==> src/rtl/image_proc_controller.sv <==
// image_proc_controller: image-scaling job sequencer (start/abort/algo_sel/dp_done in; algorithm, dp_reset, busy, done, error, fb_sel, cycles out)
module image_proc_controller #(
  parameter int unsigned RST_CYCLES   = 4,
  parameter int unsigned DRAIN_CYCLES = 2,
  parameter logic [23:0] TIMEOUT      = 24'd1000000,
  parameter logic [3:0]  ALGO_MASK    = 4'b0001
) (
  input  logic        clk,
  input  logic        rst_n,
  input  logic        start,
  input  logic        abort,
  input  logic [1:0]  algo_sel,
  input  logic        dp_done,
  output logic [1:0]  algorithm,
  output logic        dp_reset,
  output logic        busy,
  output logic        done,
  output logic [1:0]  error,
  output logic        fb_sel,
  output logic [23:0] cycles
);
  typedef enum logic [2:0] {IDLE, CLEAR, RUN, DRAIN, FINISH, ERR} state_t;
  state_t state;
  logic [15:0] cnt;
  logic [23:0] cyc_inc;
  logic active;
  assign cyc_inc = (cycles == '1) ? cycles : cycles + 24'd1;
  assign active = (state == CLEAR) || (state == RUN) || (state == DRAIN);
  always_ff @(posedge clk or negedge rst_n) begin
    if (!rst_n) begin
      state     <= IDLE;
      cnt       <= '0;
      algorithm <= '0;
      dp_reset  <= 1'b0;
      busy      <= 1'b0;
      done      <= 1'b0;
      error     <= '0;
      fb_sel    <= 1'b0;
      cycles    <= '0;
    end else begin
      done <= 1'b0;
      if (abort && active) begin
        state    <= IDLE;
        error    <= 2'd3;
        dp_reset <= 1'b0;
        busy     <= 1'b0;
      end else begin
        case (state)
          IDLE, ERR: if (start && !abort) begin
            algorithm <= algo_sel;
            if (ALGO_MASK[algo_sel]) begin
              state  <= CLEAR;
              error  <= '0;
              cycles <= '0;
              cnt    <= '0;
              busy   <= 1'b1;
            end else begin
              state <= ERR;
              error <= 2'd1;
            end
          end
          CLEAR: if (cnt == 16'(RST_CYCLES - 1)) begin
            state    <= RUN;
            dp_reset <= 1'b1;
          end else cnt <= cnt + 16'd1;
          RUN: begin
            cycles <= cyc_inc;
            // cycles is still zero only in the first RUN cycle, where done may be stale
            if (dp_done && cycles != '0) begin
              state <= DRAIN;
              cnt   <= '0;
            end else if (cyc_inc >= TIMEOUT) begin
              state    <= ERR;
              error    <= 2'd2;
              dp_reset <= 1'b0;
              busy     <= 1'b0;
            end
          end
          DRAIN: begin
            cycles <= cyc_inc;
            if (cnt == 16'(DRAIN_CYCLES - 1)) begin
              state    <= FINISH;
              done     <= 1'b1;
              fb_sel   <= ~fb_sel;
              dp_reset <= 1'b0;
              busy     <= 1'b0;
            end else cnt <= cnt + 16'd1;
          end
          default: state <= IDLE;
        endcase
      end
    end
  end
endmodule
==> config.mk <==
export PLATFORM = ihp-sg13g2
export DESIGN_NAME = image_proc_controller
export DESIGN_NICKNAME = d
export VERILOG_FILES = /design/src/rtl/image_proc_controller.sv
export SDC_FILE = /design/constraint.sdc
export NUM_CORES = 1
export LEC_CHECK = 0
export BUFFER_PORTS_ARGS = -buffer_cell sg13g2_buf_4
export CAP_MARGIN = 20
export CORE_MARGIN = 24
export CORE_UTILIZATION = 64
export CTS_BUF_LIST = sg13g2_buf_2 sg13g2_buf_4 sg13g2_buf_8
export CTS_CLUSTER_DIAMETER = 60
export DETAILED_ROUTE_END_ITERATION = 8
export HOLD_SLACK_MARGIN = 0.12
export PLACE_DENSITY_LB_ADDON = 0.2
export SETUP_SLACK_MARGIN = 0.02
export SLEW_MARGIN = 25
export SYNTH_ARGS = -nofsm -noshare
export SYNTH_HDL_FRONTEND = slang
export SYNTH_SLANG_ARGS = --single-unit
==> constraint.sdc <==
create_clock -name clk -period 2.4 [get_ports clk]
set_input_delay 0.12 -clock clk [delete_from_list [all_inputs] [get_ports clk]]
set_output_delay 0.12 -clock clk [all_outputs]
set_load 0.02 [all_outputs]
==> results of run 1 <==
==> cells in the mapped netlist <==
library cell / n
buf_8: 2
o21ai_1: 57
a21oi_2: 3
a21oi_1: 38
nand3b_1: 1
nand2b_1: 7
nand2_1: 28
a22oi_1: 11
and3_1: 10
buf_1: 15
inv_1: 20
xor2_1: 1
nor2_1: 29
or3_1: 1
nor2_2: 1
nor4_1: 8
or4_2: 1
nand4_1: 11
or3_2: 1
or4_1: 2
nor4_2: 3
nor2b_1: 2
nand3_1: 23
nor3_2: 1
nor3_1: 6
mux2_1: 8
buf_4: 1
or2_2: 1
nand2_2: 1
dfrbpq_1: 51
or2_1: 10
a21o_1: 14
and2_1: 8
buf_2: 1
and4_2: 1
and4_1: 1
==> per-layer routing <==
layer | vias to the layer above | share of wire [%]
Metal1 | 1518 | -
Metal2 | 1346 | 51
Metal3 | 112 | 43
Metal4 | 0 | 5.8
Metal5 | - | 0
==> worst min-delay path: cells and delay by family <==
| family | cells | cell delay (ns) |
|---|---|---|
| AND/OR/NAND/NOR | 1 | 0.11 |
| buffers and inverters | 1 | 0.09 |
| AO/OA/AOI/OAI | 1 | 0.04 |
==> registers in the layout (all words and copies together), names as in the netlist <==
| signal | flops |
|---|---|
| algorithm | 2 |
| busy | 1 |
| cnt | 16 |
| cycles | 24 |
| done | 1 |
| dp_reset | 1 |
| error | 2 |
| fb_sel | 1 |
| state | 3 |
==> layout make-up <==
type	instances	area, sq um
Clock buffer	9	131
Clock inverter	5	27.2
Fill cell	394	2070
Inverter	20	109
Multi-Input combinational cell	289	2850
Sequential cell	51	2500
Timing Repair Buffer	70	811
==> repair_timing <==
action,in CTS,in global routing
hold endpoints to repair,5,0
hold buffers,3,0
endpoints found under the setup margin,0,0
==> cells by family after synthesis <==
kind of cell | Yosys count | share of synthesized area, %
buffers and inverters | 39 | 5.12
DFF | 51 | 44.3
AOI/OAI and AO/OA | 123 | 21.3
and+or+nand+nor | 157 | 26.4
muxes | 8 | 2.58
xor gates and xnor gates | 1 | 0.258
==> worst paths after layout <==
path | cells after the start | startpoint | slack (ns) | to
max in group asynchronous | 4 | rst_n | 1.43 | cnt[4]
hold reg to reg | 2 | busy | 0.30 | busy
hold / removal | 3 | abort | 0.17 | dp_reset
min in group asynchronous | 2 | rst_n | 0.46 | cnt[14]
setup / recovery | 9 | cycles[0] | 0.41 | state[2]
setup reg to reg | 9 | cycles[0] | 0.41 | state[2]
==> power by group through the flow <==
stage               logic [uW]  registers [uW]  clock network, uW
finish                    1050            1550                338
global route              1170            1570                380
CTS                       1060            1550                346
detailed placement        1050            1570                  0
global placement          1030            1560                  0
floorplan                  608            1620                  0
==> stage by stage <==
step	hold slack, ns	cells	cell area, sq um	worst slack, ns
global placement	0.272	427	6220	0.593
finish	0.168	444	6420	0.414
floorplan	0.217	379	5640	0.709
global route	0.158	444	6420	0.269
detailed placement	0.288	427	6220	0.466
CTS	0.146	444	6420	0.446
==> reports/results.tsv, run 1 <==
metric	value	unit
worst vdd ir	4.07	mV
Slew Limit Fails	0	
Clock Latency Late Sink	0.24	ns
proportion of synthesized chip area in sequential cells	44.3	%
GPL Wtd Cong	0.506	
Worst EP required	2.52	ns
pwr dens	458	nW/um^2
routing usage on Metal3	11.2	%
delay-heaviest family, CP	simple AND/OR/NAND/NOR gates	
Net Switching	935	uW
clock share of power	11.5	%
final setup fails	0	
Chip Height	142	microns
GR Util Metal4	0	%
Tapcells	0	
CTS sink cnt	51	
library cells used by synthesis	36	
vias in the first global route	2820	
Tcrit/Tclk final	82.7	%
initial DRC count	249	
routed wl Metal4	628	microns
CP max-delay cell	nor4_2	
max cap viols	0	
DIE WIDTH	142	microns
share of layout cells above drive strength 1	13.5	%
Int Pwr	2010	uW
CTS Buf Count	9	
WL final	10800	microns
CTS resizes	0	
CTS tree	built	
initial antenna violation count	0	
status	completed	
Hold Path Class	in -> reg	
Max-slew headroom	86.8	%
io pins	39	
flops & latches, synth	51	
CP bufs+invs	1	
dpl hpwl	8320	microns
Root Buffer	buf_4	
post-synth top area share	44.3	%
nets	448	
P_leak	0.164	uW
number of remaining DRC errors	0	
GR Util Metal2	20.8	%
CP most frequent cell	nand3_1	
wire per inst	24.4	microns
Vias	2976	
Routed Antenna Nets	0	
Hold Vio Cnt, Final	0	
Seq pwr share	52.7	%
Synth Net Count	386	
utilization after layout	75.7	%
RSZ-0062 raised after global routing	no	
initial core utilization	66.4	%
most frequent cells in the layout	57 x o21ai_1, 51 x dfrbpq_1, 47 x buf_4	
critical path arrival	2.10	ns
core footprint	8490	sq um
clock buffer depth	2	
Metal3 routed WL	4660	microns
biggest area consumer among synthesized cells	dfrbpq_1	
Layout Skew	0.0106	ns
Sw Share	31.8	%
Mapped Cells	379	
CP Capture Type	register	
Design Power	2940	uW
max-fanout violation count	0	
grt ovf	0	
portion of total power attributed to combinational logic	35.8	%
ANT cells	0	
# rows	24	
Post-Syn Area	5640	sq um
crit-path max FO	7	
f_max	504	MHz
commonest non-fill, non-tap cell in the layout	o21ai_1	
CP Class	reg -> reg	
largest net degree at the start of global routing	9	
Setup Buffers After CTS	0	
synth warn	1	
WL Metal2	5530	microns
DIE AREA	20100	sq um
Area Overhead vs Synth	14.0	%
syn_area_per_cell	14.9	sq um
setup tns final	0	ns
overall routing resource usage	7.71	%
CP Launch Type	register	
grt peak-use layer	Metal2	
Worst path max stage delay	0.34	ns
vias per inst	6.70	
DRT Pass-1 Iters	4	
H-Tree Level Count	3	
first-pass GRT wire length	17700	microns
slew at the pin closest to its max-slew limit	0.331	ns
Clk pin slew, worst setup/hold paths	0.05	ns
largest cells by area after synthesis	dfrbpq_1 44%, o21ai_1 9.2%, a21oi_1 6.1%	
Period minus WS final	1.99	ns
CP cell instances	buf_1, nand3_1, nor4_2, nand4_1, nand3_1, a21oi_2, or2_1, a21oi_1, mux2_1	
input/output buffers	38	
Note: power is estimated with default switching activity, not from simulation.
==> run 2, diff against run 1 <==
--- a/config.mk
+++ b/config.mk
@@ -8,7 +8,7 @@
 export BUFFER_PORTS_ARGS = -buffer_cell sg13g2_buf_4
 export CAP_MARGIN = 20
 export CORE_MARGIN = 24
-export CORE_UTILIZATION = 64
+export CORE_UTILIZATION = 54
 export CTS_BUF_LIST = sg13g2_buf_2 sg13g2_buf_4 sg13g2_buf_8
 export CTS_CLUSTER_DIAMETER = 60
 export DETAILED_ROUTE_END_ITERATION = 8
==> constraint.sdc (replaced) <==
create_clock -name clk -period 1.6 [get_ports clk]
set_input_delay 0.08 -clock clk [delete_from_list [all_inputs] [get_ports clk]]
set_output_delay 0.08 -clock clk [all_outputs]
set_load 0.02 [all_outputs]
==> run 2 against run 1 <==
Compared with the run above: sequential cell count stayed put; cell count is 12% higher; clock skew is 0.0035 ns higher; critical path depth stayed put; non-clock buffer count is 50 higher; die area is 12% higher; power is 58% higher; count of clock-buffer cells in the layout is 2 higher.
==> reports/results.tsv, run 2 (same netlist as run 1, synthesis figures left out) <==
metric	value	unit
status	completed	
grt ovf	0	
Layout Cells excl Fill	496	
Reg with most FFs	cycles	
Root Buffer	buf_4	
Hold Path Class	in -> reg	
first-pass GRT wire length	19000	microns
initial core utilization	56.3	%
FF-to-FF End	state[1]	
CP Class	reg -> reg	
Design Power	4650	uW
final setup fails	0	
max-fanout violation count	0	
core footprint	10000	sq um
Tcrit/Tclk final	97.0	%
Seq pwr share	49.3	%
flop2flop setup slack	0.05	ns
Worst path max stage delay	0.22	ns
Net Switching	1510	uW
clock share of power	11.6	%
portion of total power attributed to combinational logic	39.1	%
Slew Limit Fails	0	
io pins	39	
WL final	12100	microns
most frequent cells in the layout	69 x buf_1, 57 x o21ai_1, 48 x buf_4	
commonest non-fill, non-tap cell in the layout	buf_1	
critical path arrival	1.66	ns
vias per inst	6.50	
Tapcells	0	
Worst EP required	1.71	ns
ANT cells	0	
CP Capture Type	register	
Chip Height	150	microns
Regs by FF count	cycles (24), cnt (16), state (3)	
DIE AREA	22500	sq um
worst vdd ir	11.0	mV
share of layout cells above drive strength 1	18.8	%
nets	498	
crit-path max FO	6	
f_max	644	MHz
Vias	3224	
Hold Vio Cnt, Final	0	
Clock Latency Late Sink	0.24	ns
CP max-delay cell	dfrbpq_2	
H-Tree Level Count	3	
reg2reg path depth	9	
dpl hpwl	9200	microns
P_leak	0.231	uW
initial antenna violation count	0	
max reg flops	24	
Fillers	506	
CTS sink cnt	51	
pwr dens	672	nW/um^2
CTS tree	built	
# rows	26	
CP cell instances	nand4_1, buf_2, nor4_2, mux2_1, a21o_1, a21oi_2, or2_1, or4_1, nand3_1	
number of remaining DRC errors	0	
clock buffer depth	2	
utilization after layout	69.2	%
CP Launch Type	register	
overall routing resource usage	7.29	%
min-delay src	abort	
vias in the first global route	3058	
Period minus WS final	1.55	ns
initial DRC count	186	
max cap viols	0	
Layout Skew	0.0141	ns
Sw Share	32.5	%
Hold Crit Endpoint	done	
Area Overhead vs Synth	22.9	%
wire per inst	24.5	microns
hold path depth	3	
Clk pin slew, worst setup/hold paths	0.05	ns
hold_ws	0.157	ns
GPL Wtd Cong	0.533	
slew at the pin closest to its max-slew limit	0.267	ns
FF-to-FF Start	cycles[7]	
# placed instances	460	
largest net degree at the start of global routing	9	
CTS Buf Count	9	
Max-slew headroom	89.3	%
placed cell area	6490	sq um
RSZ-0062 raised after global routing	yes	
Int Pwr	3140	uW
DRT Pass-1 Iters	5	
DIE WIDTH	150	microns
cell area after layout	6920	sq um
Routed Antenna Nets	0	
input/output buffers	38	
-- run 2: changes by cell type in the layout (fill, tap and decap cells not counted), sizes merged --
cell         previous run  this run
buf                    76       127
dlygate4sd3             3         4
-- run 2: how the worst max path moves through the flow --
| stage | start | to | slack (ns) | depth (start not counted) |
|---|---|---|---|---|
| final | cycles[7] | state[1] | 0.05 | 9 |
| after global placement | cycles[8] | error[0] | 0.08 | 9 |
| after CTS | cycles[0] | state[1] | 0.02 | 9 |
| after global routing | cycles[1] | state[1] | -0.02 | 9 |
| after detailed placement | cycles[7] | state[1] | -0.02 | 9 |
| after floorplan | cycles[3] | state[2] | 0.02 | 8 |
-- run 2: through the flow --
step,TNS [ns],setup slack [ns]
2_1_floorplan,0,0.0250
3_3_place_gp,0,0.0802
3_5_place_dp,-0.0155,-0.0155
4_1_cts,0,0.0217
5_1_grt,-0.0533,-0.0213
6_report,0,0.0474
-- run 2: critical path: cells and delay by family, from the launching register on --
kind | cells | cell delay (ns)
AO/OA/AOI/OAI | 2 | 0.22
buffers and inverters | 1 | 0.13
flip-flops | 1 | 0.22
multiplexers | 1 | 0.21
AND/OR/NAND/NOR | 5 | 0.65
-- run 2: per-layer routing --
layer | global-route usage, % | wire, microns
Metal5 | 0 | 4
Metal4 | 0 | 551
Metal3 | 10.9 | 5050
Metal2 | 19.3 | 6530
-- run 2: power groups by stage --
| stage | Combinational (uW) | Sequential (uW) | Clock (uW) |
|---|---|---|---|
| 3_3_place_gp | 1680 | 2300 | 0 |
| 4_1_cts | 1740 | 2280 | 552 |
| 3_5_place_dp | 1720 | 2310 | 0 |
| 6_report | 1820 | 2290 | 541 |
| 2_1_floorplan | 918 | 2440 | 0 |
| 5_1_grt | 1990 | 2320 | 596 |
-- run 2: cell type report --
class / instances / area (sq um) / share of cell area (%)
clock buffers: 11 / 149 / 2.15
clock inverters: 5 / 27.2 / 0.393
inverters: 20 / 109 / 1.57
multi-input cells: 289 / 2910 / 42.1
flip-flops and latches: 51 / 2520 / 36.4
repair buffers: 120 / 1200 / 17.4
-- run 2: what timing repair did --
action                                 in CTS  in global routing
setup endpoints to repair                   4                 38
setup buffers                               0                 16
cloned                                      0                  0
pin swaps                                   3                 10
hold buffers                                4                  0
gates resized for setup                     2                 14
endpoints found under the hold margin       9                  0
==> run 3, diff against run 2 <==
--- a/config.mk
+++ b/config.mk
@@ -5,15 +5,17 @@
 export SDC_FILE = /design/constraint.sdc
 export NUM_CORES = 1
 export LEC_CHECK = 0
-export BUFFER_PORTS_ARGS = -buffer_cell sg13g2_buf_4
+export BUFFER_PORTS_ARGS = -buffer_cell sg13g2_buf_2
 export CAP_MARGIN = 20
+export CELL_PAD_IN_SITES_DETAIL_PLACEMENT = 1
+export CELL_PAD_IN_SITES_GLOBAL_PLACEMENT = 2
 export CORE_MARGIN = 24
-export CORE_UTILIZATION = 54
+export CORE_UTILIZATION = 35
 export CTS_BUF_LIST = sg13g2_buf_2 sg13g2_buf_4 sg13g2_buf_8
 export CTS_CLUSTER_DIAMETER = 60
 export DETAILED_ROUTE_END_ITERATION = 8
 export HOLD_SLACK_MARGIN = 0.12
-export PLACE_DENSITY_LB_ADDON = 0.2
+export PLACE_DENSITY = 0.77
 export SETUP_SLACK_MARGIN = 0.02
 export SLEW_MARGIN = 25
 export SYNTH_ARGS = -nofsm -noshare
==> run 3 against run 2 <==
Compared with the run above: clock power about the same; non-clock buffer count up 5; first-iteration DRC count down 28%; count of clock-buffer cells in the layout unchanged; largest power group unchanged; critical path type unchanged; via count up 0.47%; hold slack better by 0.028 ns.
==> reports/results.tsv, run 3 (same netlist as run 1, synthesis figures left out) <==
metric	value	unit
overall routing resource usage	5.98	%
slew at the pin closest to its max-slew limit	0.261	ns
Seq pwr share	49.4	%
max cap viols	0	
Layout Skew	0.00822	ns
Net Switching	1520	uW
first-pass GRT wire length	21400	microns
Root Buffer	buf_4	
core footprint	15300	sq um
Max-slew headroom	89.6	%
DIE AREA	30600	sq um
Period minus WS final	1.54	ns
CTS tree	built	
reg2reg path depth	9	
Hold Path Class	in -> reg	
RSZ-0062 raised after global routing	yes	
Critical Path Sink	error[0]	
initial DRC count	134	
worst vdd ir	12.7	mV
Design Power	4580	uW
Slew Limit Fails	0	
Worst EP required	1.73	ns
CP Class	reg -> reg	
CP max-delay cell	or4_2	
Chip Height	175	microns
P_leak	0.510	uW
Clk pin slew, worst setup/hold paths	0.06	ns
CP bufs+invs	1	
Int Pwr	3070	uW
f_max	651	MHz
clock share of power	11.9	%
critical path arrival	1.66	ns
input/output buffers	38	
WL final	13600	microns
crit-path max FO	5	
CP Launch Type	register	
CP Capture Type	register	
flop2flop setup slack	0.06	ns
portion of total power attributed to combinational logic	38.8	%
grt ovf	0	
status	completed	
number of remaining DRC errors	0	
wire per inst	27.1	microns
FF-to-FF Start	cycles[2]	
ANT cells	0	
share of layout cells above drive strength 1	19.2	%
logic depth of the worst path, buffers included	9	
CTS Buf Count	9	
Worst path max stage delay	0.26	ns
DIE WIDTH	175	microns
CTS sink cnt	51	
initial antenna violation count	0	
Vias	3239	
FF-to-FF End	error[0]	
initial core utilization	36.8	%
max-fanout violation count	0	
Tapcells	0	
GPL Wtd Cong	0.498	
clock buffer depth	2	
H-Tree Level Count	3	
# rows	32	
DRT Pass-1 Iters	4	
Clock Latency Late Sink	0.24	ns
Regs by FF count	cycles (24), cnt (16), state (3)	
io pins	39	
largest net degree at the start of global routing	9	
max reg flops	24	
Reg with most FFs	cycles	
Tcrit/Tclk final	96.0	%
# placed instances	468	
Routed Antenna Nets	0	
Hold Vio Cnt, Final	0	
Layout Cells excl Fill	501	
final setup fails	0	
vias per inst	6.47	
Sw Share	33.1	%
most frequent cells in the layout	68 x buf_1, 57 x o21ai_1, 53 x buf_2	
Area Overhead vs Synth	19.8	%
vias in the first global route	3279	
dpl hpwl	10400	microns
CP cell instances	nand3_1, buf_1, or4_2, nand2_1, and4_2, a21o_1, nand2_2, a21oi_2, mux2_1	
pwr dens	679	nW/um^2
nets	503	
Setup crit start	cycles[2]	
commonest non-fill, non-tap cell in the layout	buf_1	
delay-heaviest family, CP	simple AND/OR/NAND/NOR gates	
==> run 3: changes by cell type in the layout (fill, tap and decap cells not counted), sizes merged <==
cell         before  now
dlygate4sd3       4    3
buf             127  133
==> run 3: how the worst min path moves through the flow <==
stage | depth (start not counted) | to | slack [ns] | from
4_1_cts | 4 | state[2] | 0.18 | start
3_5_place_dp | 1 | fb_sel | 0.27 | fb_sel
5_1_grt | 4 | state[2] | 0.17 | start
3_3_place_gp | 1 | fb_sel | 0.27 | fb_sel
6_report | 4 | state[2] | 0.18 | start
2_1_floorplan | 0 | algorithm[0] | 0.18 | rst_n
==> run 3: tightest hold or removal path, stage by stage <==
cell and delay [ns]:
buf_2 0.06, nand2b_1 0.07, a21oi_2 0.07, mux2_1 0.11
==> run 3: routing by layer <==
layer	vias up	wire length, microns	track usage (%)
Metal2	1542	7210	15.0
Metal3	57	6120	9.54
Metal4	0	248	0
Metal1	1640	-	-
Metal5	-	0	0
==> run 3: power by group through the flow <==
stage / Combinational, uW / Sequential (uW) / Clock, uW
after global routing: 1990 / 2290 / 617
final: 1780 / 2260 / 544
after global placement: 1700 / 2280 / 0
after CTS: 1740 / 2260 / 565
after floorplan: 918 / 2440 / 0
after detailed placement: 1720 / 2290 / 0
==> run 3: what timing repair did <==
item,CTS,global route
setup buffers,2,12
pin swaps,3,18
endpoints found under the setup margin,5,35
gates resized for setup,3,8
hold buffers,3,0
endpoints found under the hold margin,6,0
==> run 3: per-stage QoR <==
stage               TNS, ns  utilization [%]  instance area (sq um)  setup WS, ns  hold WS [ns]
floorplan                 0                -                   5660        0.0250         0.177
global placement          0             41.4                   6350        0.0701         0.268
detailed placement        0             41.4                   6350        0.0336         0.267
CTS                       0             43.2                   6620        0.0287         0.176
global route         -0.281             44.0                   6750       -0.0374         0.174
finish                    0             44.0                   6750        0.0646         0.185
==> run 3: final cells by class <==
| cell class | instances | area, sq um |
|---|---|---|
| Timing Repair Buffer | 125 | 1050 |
| Multi-Input combinational cell | 289 | 2900 |
| Sequential cell | 51 | 2520 |
| Clock buffer | 11 | 149 |
| Inverter | 20 | 109 |
| Fill cell | 1140 | 8580 |
| Clock inverter | 5 | 27.2 |
